--- src/rtl/alu_rr_scheduler.sv ---
// alu_rr_scheduler
//   Shares one external 4-bit combinational ALU between two requesters.
//   Arbitration is round-robin, and only one operation is in flight at a time.
//   Each response is registered and tagged with the ID of the requester that issued it.
//
// Ports
//   clk, rst_n                  clock, asynchronous active-low reset
//   reqN_valid/ready/op/a/b     requester N (N = 0, 1) handshake and payload
//   alu_sel/alu_a/alu_b         registered operands driven to the ALU
//   alu_y/alu_carry             ALU result, captured at the end of EXEC
//   rsp_valid/ready/id/y/carry  response handshake and payload
//   busy                        high whenever the FSM is not in IDLE
//
// State | Meaning
// ------+----------------------------------------------------------------
// IDLE  | waiting for a request; readies may assert, and a grant happens here
// EXEC  | ALU settles on the latched operands; its result is captured at the edge
// RESP  | response presented; held until rsp_ready

module alu_rr_scheduler #(
  parameter int DW  = 4,
  parameter int OPW = 3
) (
  input  logic           clk,
  input  logic           rst_n,
  input  logic           req0_valid,
  output logic           req0_ready,
  input  logic [OPW-1:0] req0_op,
  input  logic [DW-1:0]  req0_a,
  input  logic [DW-1:0]  req0_b,
  input  logic           req1_valid,
  output logic           req1_ready,
  input  logic [OPW-1:0] req1_op,
  input  logic [DW-1:0]  req1_a,
  input  logic [DW-1:0]  req1_b,
  output logic [OPW-1:0] alu_sel,
  output logic [DW-1:0]  alu_a,
  output logic [DW-1:0]  alu_b,
  input  logic [DW-1:0]  alu_y,
  input  logic           alu_carry,
  output logic           rsp_valid,
  input  logic           rsp_ready,
  output logic           rsp_id,
  output logic [DW-1:0]  rsp_y,
  output logic           rsp_carry,
  output logic           busy
);

  typedef enum logic [1:0] {
    IDLE = 2'd0,
    EXEC = 2'd1,
    RESP = 2'd2
  } state_e;

  state_e         state_q;
  logic           prio_q;
  logic [OPW-1:0] alu_sel_q;
  logic [DW-1:0]  alu_a_q;
  logic [DW-1:0]  alu_b_q;
  logic           rsp_valid_q;
  logic           rsp_id_q;
  logic [DW-1:0]  rsp_y_q;
  logic           rsp_carry_q;
  logic           busy_q;

  logic           idle;
  logic           any_valid;
  logic           gnt;

  assign idle      = (state_q == IDLE);
  assign any_valid = req0_valid | req1_valid;
  // When both requesters are valid, the priority bit decides the grant.
  // Otherwise the only valid requester wins. gnt has no effect when neither is valid.
  assign gnt       = (req0_valid & req1_valid) ? prio_q : req1_valid;

  assign req0_ready = idle & req0_valid & ~gnt;
  assign req1_ready = idle & req1_valid & gnt;

  always_ff @(posedge clk or negedge rst_n) begin
    if (!rst_n) begin
      state_q     <= IDLE;
      prio_q      <= 1'b0;
      alu_sel_q   <= '0;
      alu_a_q     <= '0;
      alu_b_q     <= '0;
      rsp_valid_q <= 1'b0;
      rsp_id_q    <= 1'b0;
      rsp_y_q     <= '0;
      rsp_carry_q <= 1'b0;
      busy_q      <= 1'b0;
    end else begin
      unique case (state_q)
        IDLE: begin
          if (any_valid) begin
            alu_sel_q <= gnt ? req1_op : req0_op;
            alu_a_q   <= gnt ? req1_a  : req0_a;
            alu_b_q   <= gnt ? req1_b  : req0_b;
            rsp_id_q  <= gnt;
            prio_q    <= ~gnt;
            busy_q    <= 1'b1;
            state_q   <= EXEC;
          end
        end
        EXEC: begin
          rsp_y_q     <= alu_y;
          rsp_carry_q <= alu_carry;
          rsp_valid_q <= 1'b1;
          state_q     <= RESP;
        end
        RESP: begin
          if (rsp_ready) begin
            rsp_valid_q <= 1'b0;
            busy_q      <= 1'b0;
            state_q     <= IDLE;
          end
        end
        default: begin
          rsp_valid_q <= 1'b0;
          busy_q      <= 1'b0;
          state_q     <= IDLE;
        end
      endcase
    end
  end

  // The ALU operands are left unchanged after completion. The ALU simply sits on the last operation.
  assign alu_sel   = alu_sel_q;
  assign alu_a     = alu_a_q;
  assign alu_b     = alu_b_q;
  assign rsp_valid = rsp_valid_q;
  assign rsp_id    = rsp_id_q;
  assign rsp_y     = rsp_y_q;
  assign rsp_carry = rsp_carry_q;
  assign busy      = busy_q;

endmodule

--- config.mk ---
export PLATFORM = asap7
export DESIGN_NAME = alu_rr_scheduler
export DESIGN_NICKNAME = d
export VERILOG_FILES = /design/src/rtl/alu_rr_scheduler.sv
export SDC_FILE = /design/constraint.sdc
export NUM_CORES = 1
export LEC_CHECK = 0
export BUFFER_PORTS_ARGS = -buffer_cell BUFx3_ASAP7_75t_R
export CELL_PAD_IN_SITES_DETAIL_PLACEMENT = 1
export CELL_PAD_IN_SITES_GLOBAL_PLACEMENT = 2
export CORE_MARGIN = 2.5
export CORE_UTILIZATION = 27
export CORNER = BC
export CTS_CLUSTER_SIZE = 24
export DETAILED_ROUTE_END_ITERATION = 10
export PLACE_DENSITY_LB_ADDON = 0.15
export SYNTH_ARGS = -nofsm -noshare
export SYNTH_HDL_FRONTEND = slang
export SYNTH_SLANG_ARGS = --single-unit
--- constraint.sdc ---
# times in ps, capacitances in fF
create_clock -name clk -period 135 [get_ports clk]
set_input_delay 27 -clock clk [delete_from_list [all_inputs] [get_ports clk]]
set_output_delay 27 -clock clk [all_outputs]
set_load 5 [all_outputs]
==> summary.txt, run 1 <==
Clock tree
  • CTS H-tree lvls: 1
  • Cts bufs inserted: 3
  • Sink Count: 22
  • TritonCTS clock tree: built
  • Clk Latency, worst-skew pair: 36 ps
  • CTS root buf: BUFx2
  • Deepest clock path buffer count: 2
  • Clock slew at reported path FFs: 29 ps

Global routing
  • Total GRT Usage: under 10%
  • Vias in the first global route: between 1500 and 2000
  • Global route total overflow: 0
  • Pin count of the biggest net entering global routing: 23
  • First-pass GRT wire length: ~800 um

STA
  • Fin crit share: 127%
  • Worst relative slew slack: 82.9%
  • Max Clock Freq: a little under 6 GHz
  • Hold slack: roughly 3.5 ps
  • Hold Vio Cnt, Final: 0
  • RSZ-0062 raised after global routing: true
  • Final setup viols: 25
  • Slew of the pin with the lowest slew margin: 54.6 ps
  • Fin. max-slew vios: 0
  • Clock Skew: approximately 3.2 ps
  • Min cycle time layout: about 170 ps
  • Worst Slack Setup Final: -37.1 ps

Route
  • DRC violations left: 0
  • Total wire length: between 500 and 600 um
  • Routed wl M4: 70 um
  • Starting DRC count in detailed routing: 22
  • M3 WL: roughly 250 um
  • Initial DRT Pass Iterations: 2
  • Routed vias/inst: slightly above 5
  • Via count: roughly 1500
  • Post-route antenna net violation count: 0
  • Wire length on M2: around 190 um
  • Avg WL per Cell: approximately 1.9 um

Logic synthesis
  • Synthesized cell area: ~18 um2
  • Xor and xnor area share after synthesis: 0%
  • Post-synthesis sequential area ratio: 47.0%
  • Adder-Cell Fraction of Synth Area: 0%
  • Syn Area/Cell: approximately 0.13 um2
  • Gate Count Post-Synth: between 100 and 150
  • Yosys warns: 1
  • Cell variety after synth: 17
  • Compound-gate portion of the synthesized area: a little over a quarter
  • #FFs+latches synth: 22
  • Simple-gate area share of the yosys netlist: between 10 and 15%
  • Largest family of logic cells by synthesized area: compound AO/OA/AOI/OAI gates

Cells and area
  • Fin util: between 40% and 50%
  • Number of nets in the layout: 269
  • Antenna diodes: 0
  • Fraction of layout cells with a size suffix above 1: between 40% and 50%
  • Layout area overhead: 55.3%
  • Fill count: approximately 470

Flow run
  • Maximum Capacitance Violations: 0

Placement
  • Dpl ws: -3.07 ps
  • Routability cong.: ~0.51
  • DP Wirelength: roughly 420 um
  • PortBufs: 52

Floorplanning
  • Io pins: between 50 and 60
  • Die area: approximately 170 um2
  • Initial Util: around 28%
  • Core Area: roughly 63 um2
  • Die W: approximately 13 um
  • Chip height: 13.1 um
  • Row Count: 29

Power
  • Pleak: roughly 0.014 uW
  • Pwr/cell area: about 66000 nW/um2
  • Worst VDD drop: 0.00975 V

Setup path
  • Crit end category: primary output
  • Startpoint types: flop
  • Worst EP arrival: between 100 and 150 ps
  • Worst Path Class, Setup: reg -> out
  • Critical-path maximum fanout: 4
  • Worst Path Required: 108 ps

Worst hold path
  • HP Class: in -> reg

Status
  • Status: finished with violations
  • Violated checks: setup timing
==> cells in the final DEF (no fill, tap or decap), drive strengths merged <==
cell,n
INV,35
AND2,2
TIEHI,22
AOI21,2
AND3,7
OA21,12
AO21,19
AOI22,11
BUF,87
OR3,1
OAI21,1
DFFASRHQN,22
NAND2,15
==> registers in the layout, summed over array words and instances, names as in the netlist <==
name       count
prio_q         1
rsp_carry      1
alu_sel        3
state_q        2
alu_a          4
rsp_id         1
busy           1
alu_b          4
rsp_y          4
rsp_valid      1
==> critical path: stages, from the launching register on <==
cell and delay (ps):
DFFASRHQNx1 48, AND2x4 20, AND3x1 21, BUFx3 18
==> area by class of cell <==
type / count / area, um2 / area share, %
Timing Repair Buffer: 83 / 7.29 / 26.5
Sequential cell: 22 / 8.34 / 30.3
Timing Repair inverter: 1 / 0.0583 / 0.212
Tap cell: 58 / 1.69 / 6.14
Inverter: 34 / 1.53 / 5.56
Tie cell: 22 / 0.962 / 3.50
Clock buffer: 4 / 0.394 / 1.43
Multi-Input combinational cell: 70 / 7.26 / 26.4
==> synthesized netlist by cell type <==
cell | number | area [um2]
INVx1 | 33 | 1.44
DFFASRHQNx1 | 22 | 8.34
AO21x1 | 19 | 1.66
NAND2x1 | 15 | 1.31
OA21x2 | 12 | 1.22
AOI22x1 | 11 | 1.60
AND3x1 | 7 | 0.612
BUFx2 | 5 | 0.365
AOI21x1 | 2 | 0.233
BUFx6f | 2 | 0.292
AND2x2 | 1 | 0.0875
AND2x4 | 1 | 0.146
BUFx3 | 1 | 0.0875
INVx3 | 1 | 0.0729
OAI21x1 | 1 | 0.117
OR3x1 | 1 | 0.0875
TIEHIx1 | 1 | 0.0437
==> through the flow <==
stage | total power [uW] | instances | setup TNS (ps) | area (um2)
final | 1820 | 294 | -284 | 27.5
after global routing | 1900 | 294 | -453 | 27.5
after CTS | 1800 | 287 | -202 | 27.0
after detailed placement | 1490 | 263 | -25.8 | 24.7
after global placement | 1480 | 263 | 0 | 24.7
after floorplan | 1210 | 156 | -111 | 18.7
==> where the power goes <==
group	total, uW	switching [uW]	internal [uW]
logic	1180	608	572
clock network	141	77.7	63.7
registers	498	62.3	436
==> repair_timing <==
action | in CTS | in global routing
setup buffers | 17 | 7
hold buffers | 1 | 1
setup endpoints to repair | 35 | 33
cloned | 2 | 0
gates resized for setup | 6 | 0
endpoints found under the hold margin | 22 | 1
pin swaps | 3 | 1
==> layer usage <==
layer / vias up / track usage [%] / part of all wire [%]
M2: 808 / 7.18 / 34
M5: 0 / 1.80 / 7.5
M6: 0 / 0 / 0
M7: - / 0 / 0
M4: 33 / 2.36 / 13
M1: 605 / - / -
M3: 82 / 7.20 / 45
==> kinds of logic after synthesis <==
kind of cell,count (synthesis)
compound gates,45
simple gates,25
other cells,1
buf+inv,42
flops,22
==> final timing paths <==
path	startpoint	end	slack, ps	depth (start not counted)
max reg2reg	state_q[1]	alu_sel[0]	-18	5
min	rsp_ready	state_q[1]	4	3
max in group asynchronous	rst_n	rsp_y[1]	105	3
min reg2reg	alu_b[1]	alu_b[1]	49	2
max	state_q[0]	req1_ready	-37	3
min in group asynchronous	rst_n	rsp_valid	12	3
No activity file was read; power rests on OpenSTA's default activity.
==> run 2, diff against run 1 <==
CAP_MARGIN = 20   (was default)
CORE_ASPECT_RATIO = 1.75   (was default)
==> run 2 against run 1 <==
The run still ends with setup timing unresolved. Via count down 0.79%. Die area up 1.9%. Largest cell class unchanged. Count of clock-buffer cells in the layout unchanged. Utilization up 1.3 points. Register-to-register slack worse by 13 ps. Maximum frequency up 0.12%. Design area up 1.5%. Clock power about the same. Worst setup slack better by 0.20 ps. Critical path type unchanged.
==> summary.txt, run 2 (synthesis gave the netlist of run 1 again) <==
Status
  • Status: finished with violations (unchanged)
  • Violated checks: setup timing (unchanged)

Setup path
  • Worst flop-to-flop path startpoint: state_q[0] (was state_q[1])
  • CP Capture Point: req1_ready (unchanged)
  • Worst Path Required: 108 ps (about the same)
  • Bufs and invs on worst path: 1 (unchanged)
  • R2r setup slk: -30 ps (was -18 ps)
  • CP delay by family, top: flip-flops (unchanged)
  • Crit end category: primary output (unchanged)
  • Worst Path Class, Setup: reg -> out (unchanged)
  • Startpoint types: flop (unchanged)
  • CP Cell Sequence: AND2x4 > AND3x1 > BUFx3 (unchanged)
  • Reg2reg end: alu_a[0] (was alu_sel[0])
  • Critical-path maximum fanout: 3 (was 4)
  • CP startpoint: state_q[0] (unchanged)
  • Cell at the slowest stage of the critical path: DFFASRHQNx1 (unchanged)
  • WP depth: 3 (unchanged)
  • Worst EP arrival: 145 ps (about the same)
  • Crit path largest cell delay: 51 ps (was 48 ps)
  • R2R depth: 7 (was 5)

Global routing
  • First-pass GRT wire length: 791 um (was 795 um)
  • Global route total overflow: 0 (unchanged)
  • Pin count of the biggest net entering global routing: 23 (unchanged)
  • Vias in the first global route: 1585 (was 1546)
  • Total GRT Usage: 3.60% (was 3.77%)

Clock tree
  • CTS H-tree lvls: 1 (unchanged)
  • Clk Latency, worst-skew pair: 36 ps (about the same)
  • Clock slew at reported path FFs: 28 ps (was 29 ps)
  • CTS root buf: BUFx2 (unchanged)
  • Sink Count: 22 (unchanged)
  • Cts bufs inserted: 3 (unchanged)
  • Deepest clock path buffer count: 2 (unchanged)
  • TritonCTS clock tree: built (unchanged)

Cells and area
  • Layout area overhead: 57.6% (was 55.3%)
  • Number of nets in the layout: 267 (was 269)
  • Antenna diodes: 0 (unchanged)
  • Most common cell after layout, fill and taps aside: BUFx3 (unchanged)
  • Non-Filler Instances: 310 (was 294)
  • Fin util: 45.0% (was 43.7%)
  • Fraction of layout cells with a size suffix above 1: 44.0% (was 44.9%)
  • Most frequent cells in the layout: BUFx3, INVx1, DFFASRHQNx1, TIEHIx1, AO21x1 (unchanged)
  • Fill count: 455 (was 466)
  • Post-route design area: 27.9 um2 (was 27.5 um2)

STA
  • Worst Slack Setup Final: -36.9 ps (was -37.1 ps)
  • Total negative setup slack: -429 ps (was -284 ps)
  • Slew of the pin with the lowest slew margin: 53.4 ps (was 54.6 ps)
  • Clock Skew: 3.06 ps (was 3.24 ps)
  • Hold slack: 1.11 ps (was 3.53 ps)
  • Min cycle time layout: 172 ps (about the same)
  • RSZ-0062 raised after global routing: true (unchanged)
  • Fin crit share: 127% (about the same)
  • Worst relative slew slack: 83.3% (was 82.9%)
  • Final setup viols: 25 (unchanged)
  • Fin. max-slew vios: 0 (unchanged)
  • Max Clock Freq: 5.82 GHz (was 5.81 GHz)
  • Hold Vio Cnt, Final: 0 (unchanged)

Floorplanning
  • Die area: 175 um2 (was 172 um2)
  • Die W: 11.1 um (was 13.1 um)
  • Io pins: 53 (unchanged)
  • Initial Util: 28.6% (was 28.1%)
  • Chip height: 15.7 um (was 13.1 um)
  • Row Count: 38 (was 29)
  • Core Area: 62.1 um2 (was 63.0 um2)

Flow run
  • Maximum Capacitance Violations: 0 (unchanged)

Route
  • Routed wl M4: 63 um (was 70 um)
  • Avg WL per Cell: 1.66 um (was 1.85 um)
  • M3 WL: 228 um (was 245 um)
  • Via count: 1516 (was 1528)
  • DRC violations left: 0 (unchanged)
  • Initial DRT Pass Iterations: 2 (unchanged)
  • Routed vias/inst: 4.89 (was 5.20)
  • Wire length on M2: 178 um (was 187 um)
  • Post-route antenna net violation count: 0 (unchanged)
  • Starting DRC count in detailed routing: 17 (was 22)
  • Total wire length: 514 um (was 544 um)

Placement
  • Post-Place Cells: 283 (was 263)
  • DP Wirelength: 414 um (was 418 um)
  • Routability cong.: 0.512 (about the same)
  • PortBufs: 52 (unchanged)
  • Area post-placement: 25.4 um2 (was 24.7 um2)

Power
  • Pwr/cell area: 64800 nW/um2 (was 66100 nW/um2)
  • Pleak: 0.0141 uW (was 0.0140 uW)
  • Worst VDD drop: 0.0123 V (was 0.00975 V)

Worst hold path
  • HP Class: in -> async (was in -> reg)
run 2: where the power goes:
group | internal [uW] | switching [uW]
logic | 572 | 598
registers | 436 | 64.0
clock network | 63.7 | 76.3
run 2: routing by layer:
layer  global-route usage [%]  vias to the layer above  part of all wire [%]
M4                       2.59                       24                    12
M5                       2.17                        0                   8.4
M7                          0                        -                     0
M2                       6.47                      821                    35
M6                          0                        0                     0
M1                          -                      601                     -
M3                       6.63                       70                    44
run 2: layout make-up:
cell class	instances	area [um2]	share of cell area (%)
flip-flops and latches	22	8.34	29.9
repair buffers	81	7.25	25.9
multi-input cells	70	7.20	25.8
well taps	76	2.22	7.93
inverters	34	1.52	5.43
tie cells	22	0.962	3.44
clock buffers	4	0.394	1.41
repair inverters	1	0.0583	0.209
run 2: what timing repair did:
item / 4_1_cts / 5_1_grt
gates resized for setup: 4 / 1
endpoints found under the setup margin: 31 / 38
setup buffers: 16 / 7
cloned: 1 / 0
hold endpoints to repair: 22 / 0
hold buffers: 1 / 0
pin swaps: 3 / 1
run 2: worst min-delay path by stage:
stage,from,cells after the start,slack [ps],to
after floorplan,rst_n,0,10,alu_a[0]
after global placement,rst_n,1,32,alu_a[1]
after detailed placement,rst_n,1,31,rsp_y[2]
after CTS,rst_n,2,2,rsp_y[2]
after global routing,rst_n,2,-0.5,rsp_y[1]
final,rst_n,2,1,rsp_y[2]
run 2: through the flow:
| step | setup WS, ps | total power, uW |
|---|---|---|
| 4_1_cts | -38.1 | 1770 |
| 5_1_grt | -43.6 | 1890 |
| 6_report | -36.9 | 1810 |
| 2_1_floorplan | -11.6 | 1210 |
| 3_3_place_gp | 0.635 | 1490 |
| 3_5_place_dp | -1.75 | 1500 |
run 2: worst reg2reg max path, stage by stage (launching register included):
cell	delay [ps]
DFFASRHQNx1	51
AND2x4	21
BUFx3	14
BUFx6f	12
OAI21x1	10
INVx2	16
OA21x2	18
AOI22x1	10
==> run 3, diff against run 2 <==
CORE_MARGIN = default   (was 2.5)
CTS_BUF_LIST = BUFx16f_ASAP7_75t_R   (was default)
MAX_ROUTING_LAYER = M5   (was default)
==> run 3 against run 2 <==
The run still ends with setup timing unresolved. Sequential cell count is the same. Hold slack gained 0.89 ps. Design area shrank 1.7%. Critical endpoint unchanged. Non-clock buffer count shrank 13. Final cell count shrank 3.5%. Clock skew shrank 1.4 ps. Register-to-register slack gained 17 ps. Maximum frequency grew 8.1%. Clock power grew 110%. Sequential power grew 3%.
==> summary.txt, run 3 (synthesis gave the netlist of run 1 again) <==
Setup path
  • Startpoint types: flop (unchanged)
  • Crit end category: primary output (unchanged)
  • R2r setup slk: -13 ps (was -30 ps)
  • Critical-path maximum fanout: 4 (was 3)
  • R2R depth: 6 (was 7)
  • Reg2reg end: busy (was alu_a[0])
  • Worst flop-to-flop path startpoint: state_q[0] (unchanged)
  • Worst Path Required: 108 ps (about the same)
  • Worst Path Class, Setup: reg -> out (unchanged)
  • Worst EP arrival: 132 ps (was 145 ps)

STA
  • Min cycle time layout: 159 ps (was 172 ps)
  • Max Clock Freq: 6.29 GHz (was 5.82 GHz)
  • Hold Vio Cnt, Final: 0 (unchanged)
  • Worst Slack Setup Final: -24.0 ps (was -36.9 ps)
  • RSZ-0062 raised after global routing: true (unchanged)
  • Final setup viols: 15 (was 25)
  • Clock Skew: 1.70 ps (was 3.06 ps)
  • Total negative setup slack: -184 ps (was -429 ps)
  • Hold slack: 2.00 ps (was 1.11 ps)
  • Fin crit share: 118% (was 127%)
  • Worst relative slew slack: 84.2% (was 83.3%)
  • Fin. max-slew vios: 0 (unchanged)
  • Slew of the pin with the lowest slew margin: 50.6 ps (was 53.4 ps)

Floorplanning
  • Core Area: 63.7 um2 (was 62.1 um2)
  • Row Count: 39 (was 38)
  • Die area: 103 um2 (was 175 um2)
  • Die W: 8.13 um (was 11.1 um)
  • Initial Util: 27.8% (was 28.6%)
  • Io pins: 53 (unchanged)
  • Chip height: 12.7 um (was 15.7 um)

Route
  • Initial DRT Pass Iterations: 2 (unchanged)
  • Post-route antenna net violation count: 0 (unchanged)
  • DRC violations left: 0 (unchanged)
  • Starting DRC count in detailed routing: 14 (was 17)
  • Total wire length: 428 um (was 514 um)
  • Via count: 1426 (was 1516)
  • Avg WL per Cell: 1.43 um (was 1.66 um)
  • Routed vias/inst: 4.77 (was 4.89)

Clock tree
  • Clk Latency, worst-skew pair: 29 ps (was 36 ps)
  • Clock slew at reported path FFs: 9 ps (was 28 ps)
  • Cts bufs inserted: 3 (unchanged)
  • CTS root buf: BUFx16f (was BUFx2)
  • TritonCTS clock tree: built (unchanged)
  • CTS H-tree lvls: 1 (unchanged)
  • Deepest clock path buffer count: 2 (unchanged)
  • Sink Count: 22 (unchanged)

Placement
  • PortBufs: 52 (unchanged)
  • Routability cong.: 0.544 (was 0.512)
  • DP Wirelength: 347 um (was 414 um)

Power
  • Switching share of power: 39.2% (was 40.8%)
  • Pwr/cell area: 67400 nW/um2 (was 64800 nW/um2)
  • Combinational share of power: 55.9% (was 64.6%)
  • Clk pwr share: 16.2% (was 7.7%)
  • Pleak: 0.0139 uW (was 0.0141 uW)
  • Worst VDD drop: 0.0125 V (was 0.0123 V)
  • Internal: 1120 uW (was 1070 uW)
  • Seq pwr share: 27.9% (was 27.6%)
  • NetSw: 726 uW (was 738 uW)

Status
  • Status: finished with violations (unchanged)
  • Violated checks: setup timing (unchanged)

Cells and area
  • Most frequent cells in the layout: BUFx3, INVx1, DFFASRHQNx1, TIEHIx1, AO21x1 (unchanged)
  • Number of nets in the layout: 254 (was 267)
  • Most common cell after layout, fill and taps aside: BUFx3 (unchanged)
  • Layout area overhead: 54.9% (was 57.6%)
  • Fin util: 43.1% (was 45.0%)
  • Fraction of layout cells with a size suffix above 1: 40.7% (was 44.0%)
  • Antenna diodes: 0 (unchanged)
  • Fill count: 435 (was 455)

Global routing
  • Pin count of the biggest net entering global routing: 23 (unchanged)
  • Vias in the first global route: 1523 (was 1585)
  • Total GRT Usage: 6.81% (was 3.60%)
  • Global route total overflow: 0 (unchanged)
  • First-pass GRT wire length: 680 um (was 791 um)

Flow run
  • Maximum Capacitance Violations: 0 (unchanged)

Worst hold path
  • HP Class: in -> async (unchanged)
-- run 3: cell count changes in the layout (fill, tap and decap cells not counted), sizes merged --
cell,change
BUF,-14
INV,+1
-- run 3: critical path, cell delays in order (launching register included) --
cell	delay, ps
DFFASRHQNx1	44
AND2x4	20
AND3x1	21
BUFx3	18
-- run 3: what timing repair did --
item | in CTS | in global routing
cloned | 1 | 0
resized for setup | 1 | 2
setup buffers | 4 | 3
endpoints found under the setup margin | 13 | 18
hold buffers | 0 | 0
pin swaps | 2 | 2
-- run 3: metal layers --
metal	track usage (%)	routed length [um]	vias up
M1	-	-	575
M2	9.61	156	754
M3	11.1	212	68
M4	1.75	27	29
M5	2.97	30	0
M6	-	0	0
M7	-	0	-
-- run 3: how the worst max path moves through the flow --
stage / slack, ps / start / endpoint
floorplan: -12 / state_q[1] / alu_a[0]
global placement: 0.4 / state_q[0] / alu_b[0]
detailed placement: -1 / state_q[0] / alu_a[2]
CTS: -25 / state_q[1] / req0_ready
global route: -26 / state_q[0] / req1_ready
finish: -24 / state_q[0] / req1_ready
-- run 3: final cells by class --
type / count / area [um2] / share of cell area (%)
Tap cell: 78 / 2.27 / 8.28
Inverter: 34 / 1.53 / 5.58
Timing Repair inverter: 1 / 0.0583 / 0.212
Sequential cell: 22 / 8.34 / 30.4
Timing Repair Buffer: 68 / 6.12 / 22.3
Multi-Input combinational cell: 70 / 7.14 / 26.0
Clock inverter: 1 / 0.0583 / 0.212
Tie cell: 22 / 0.962 / 3.51
Clock buffer: 3 / 0.962 / 3.51
-- run 3: per-stage QoR --
stage / instance area, um2 / std cells / setup WS, ps / total power, uW
after floorplan: 18.7 / 156 / -11.6 / 1210
after global placement: 25.6 / 287 / 0.406 / 1490
after detailed placement: 25.6 / 287 / -1.40 / 1500
after CTS: 27.1 / 296 / -25.1 / 1840
after global routing: 27.5 / 299 / -26.4 / 1910
final: 27.5 / 299 / -24.0 / 1850
-- run 3: power by group through the flow --
stage                     Sequential (uW)  Combinational (uW)  Clock (uW)
after floorplan                       516                 696           0
after global placement                522                 968           0
after detailed placement              523                 977           0
after CTS                             518                1020         304
after global routing                  523                1080         307
final                                 516                1040         300
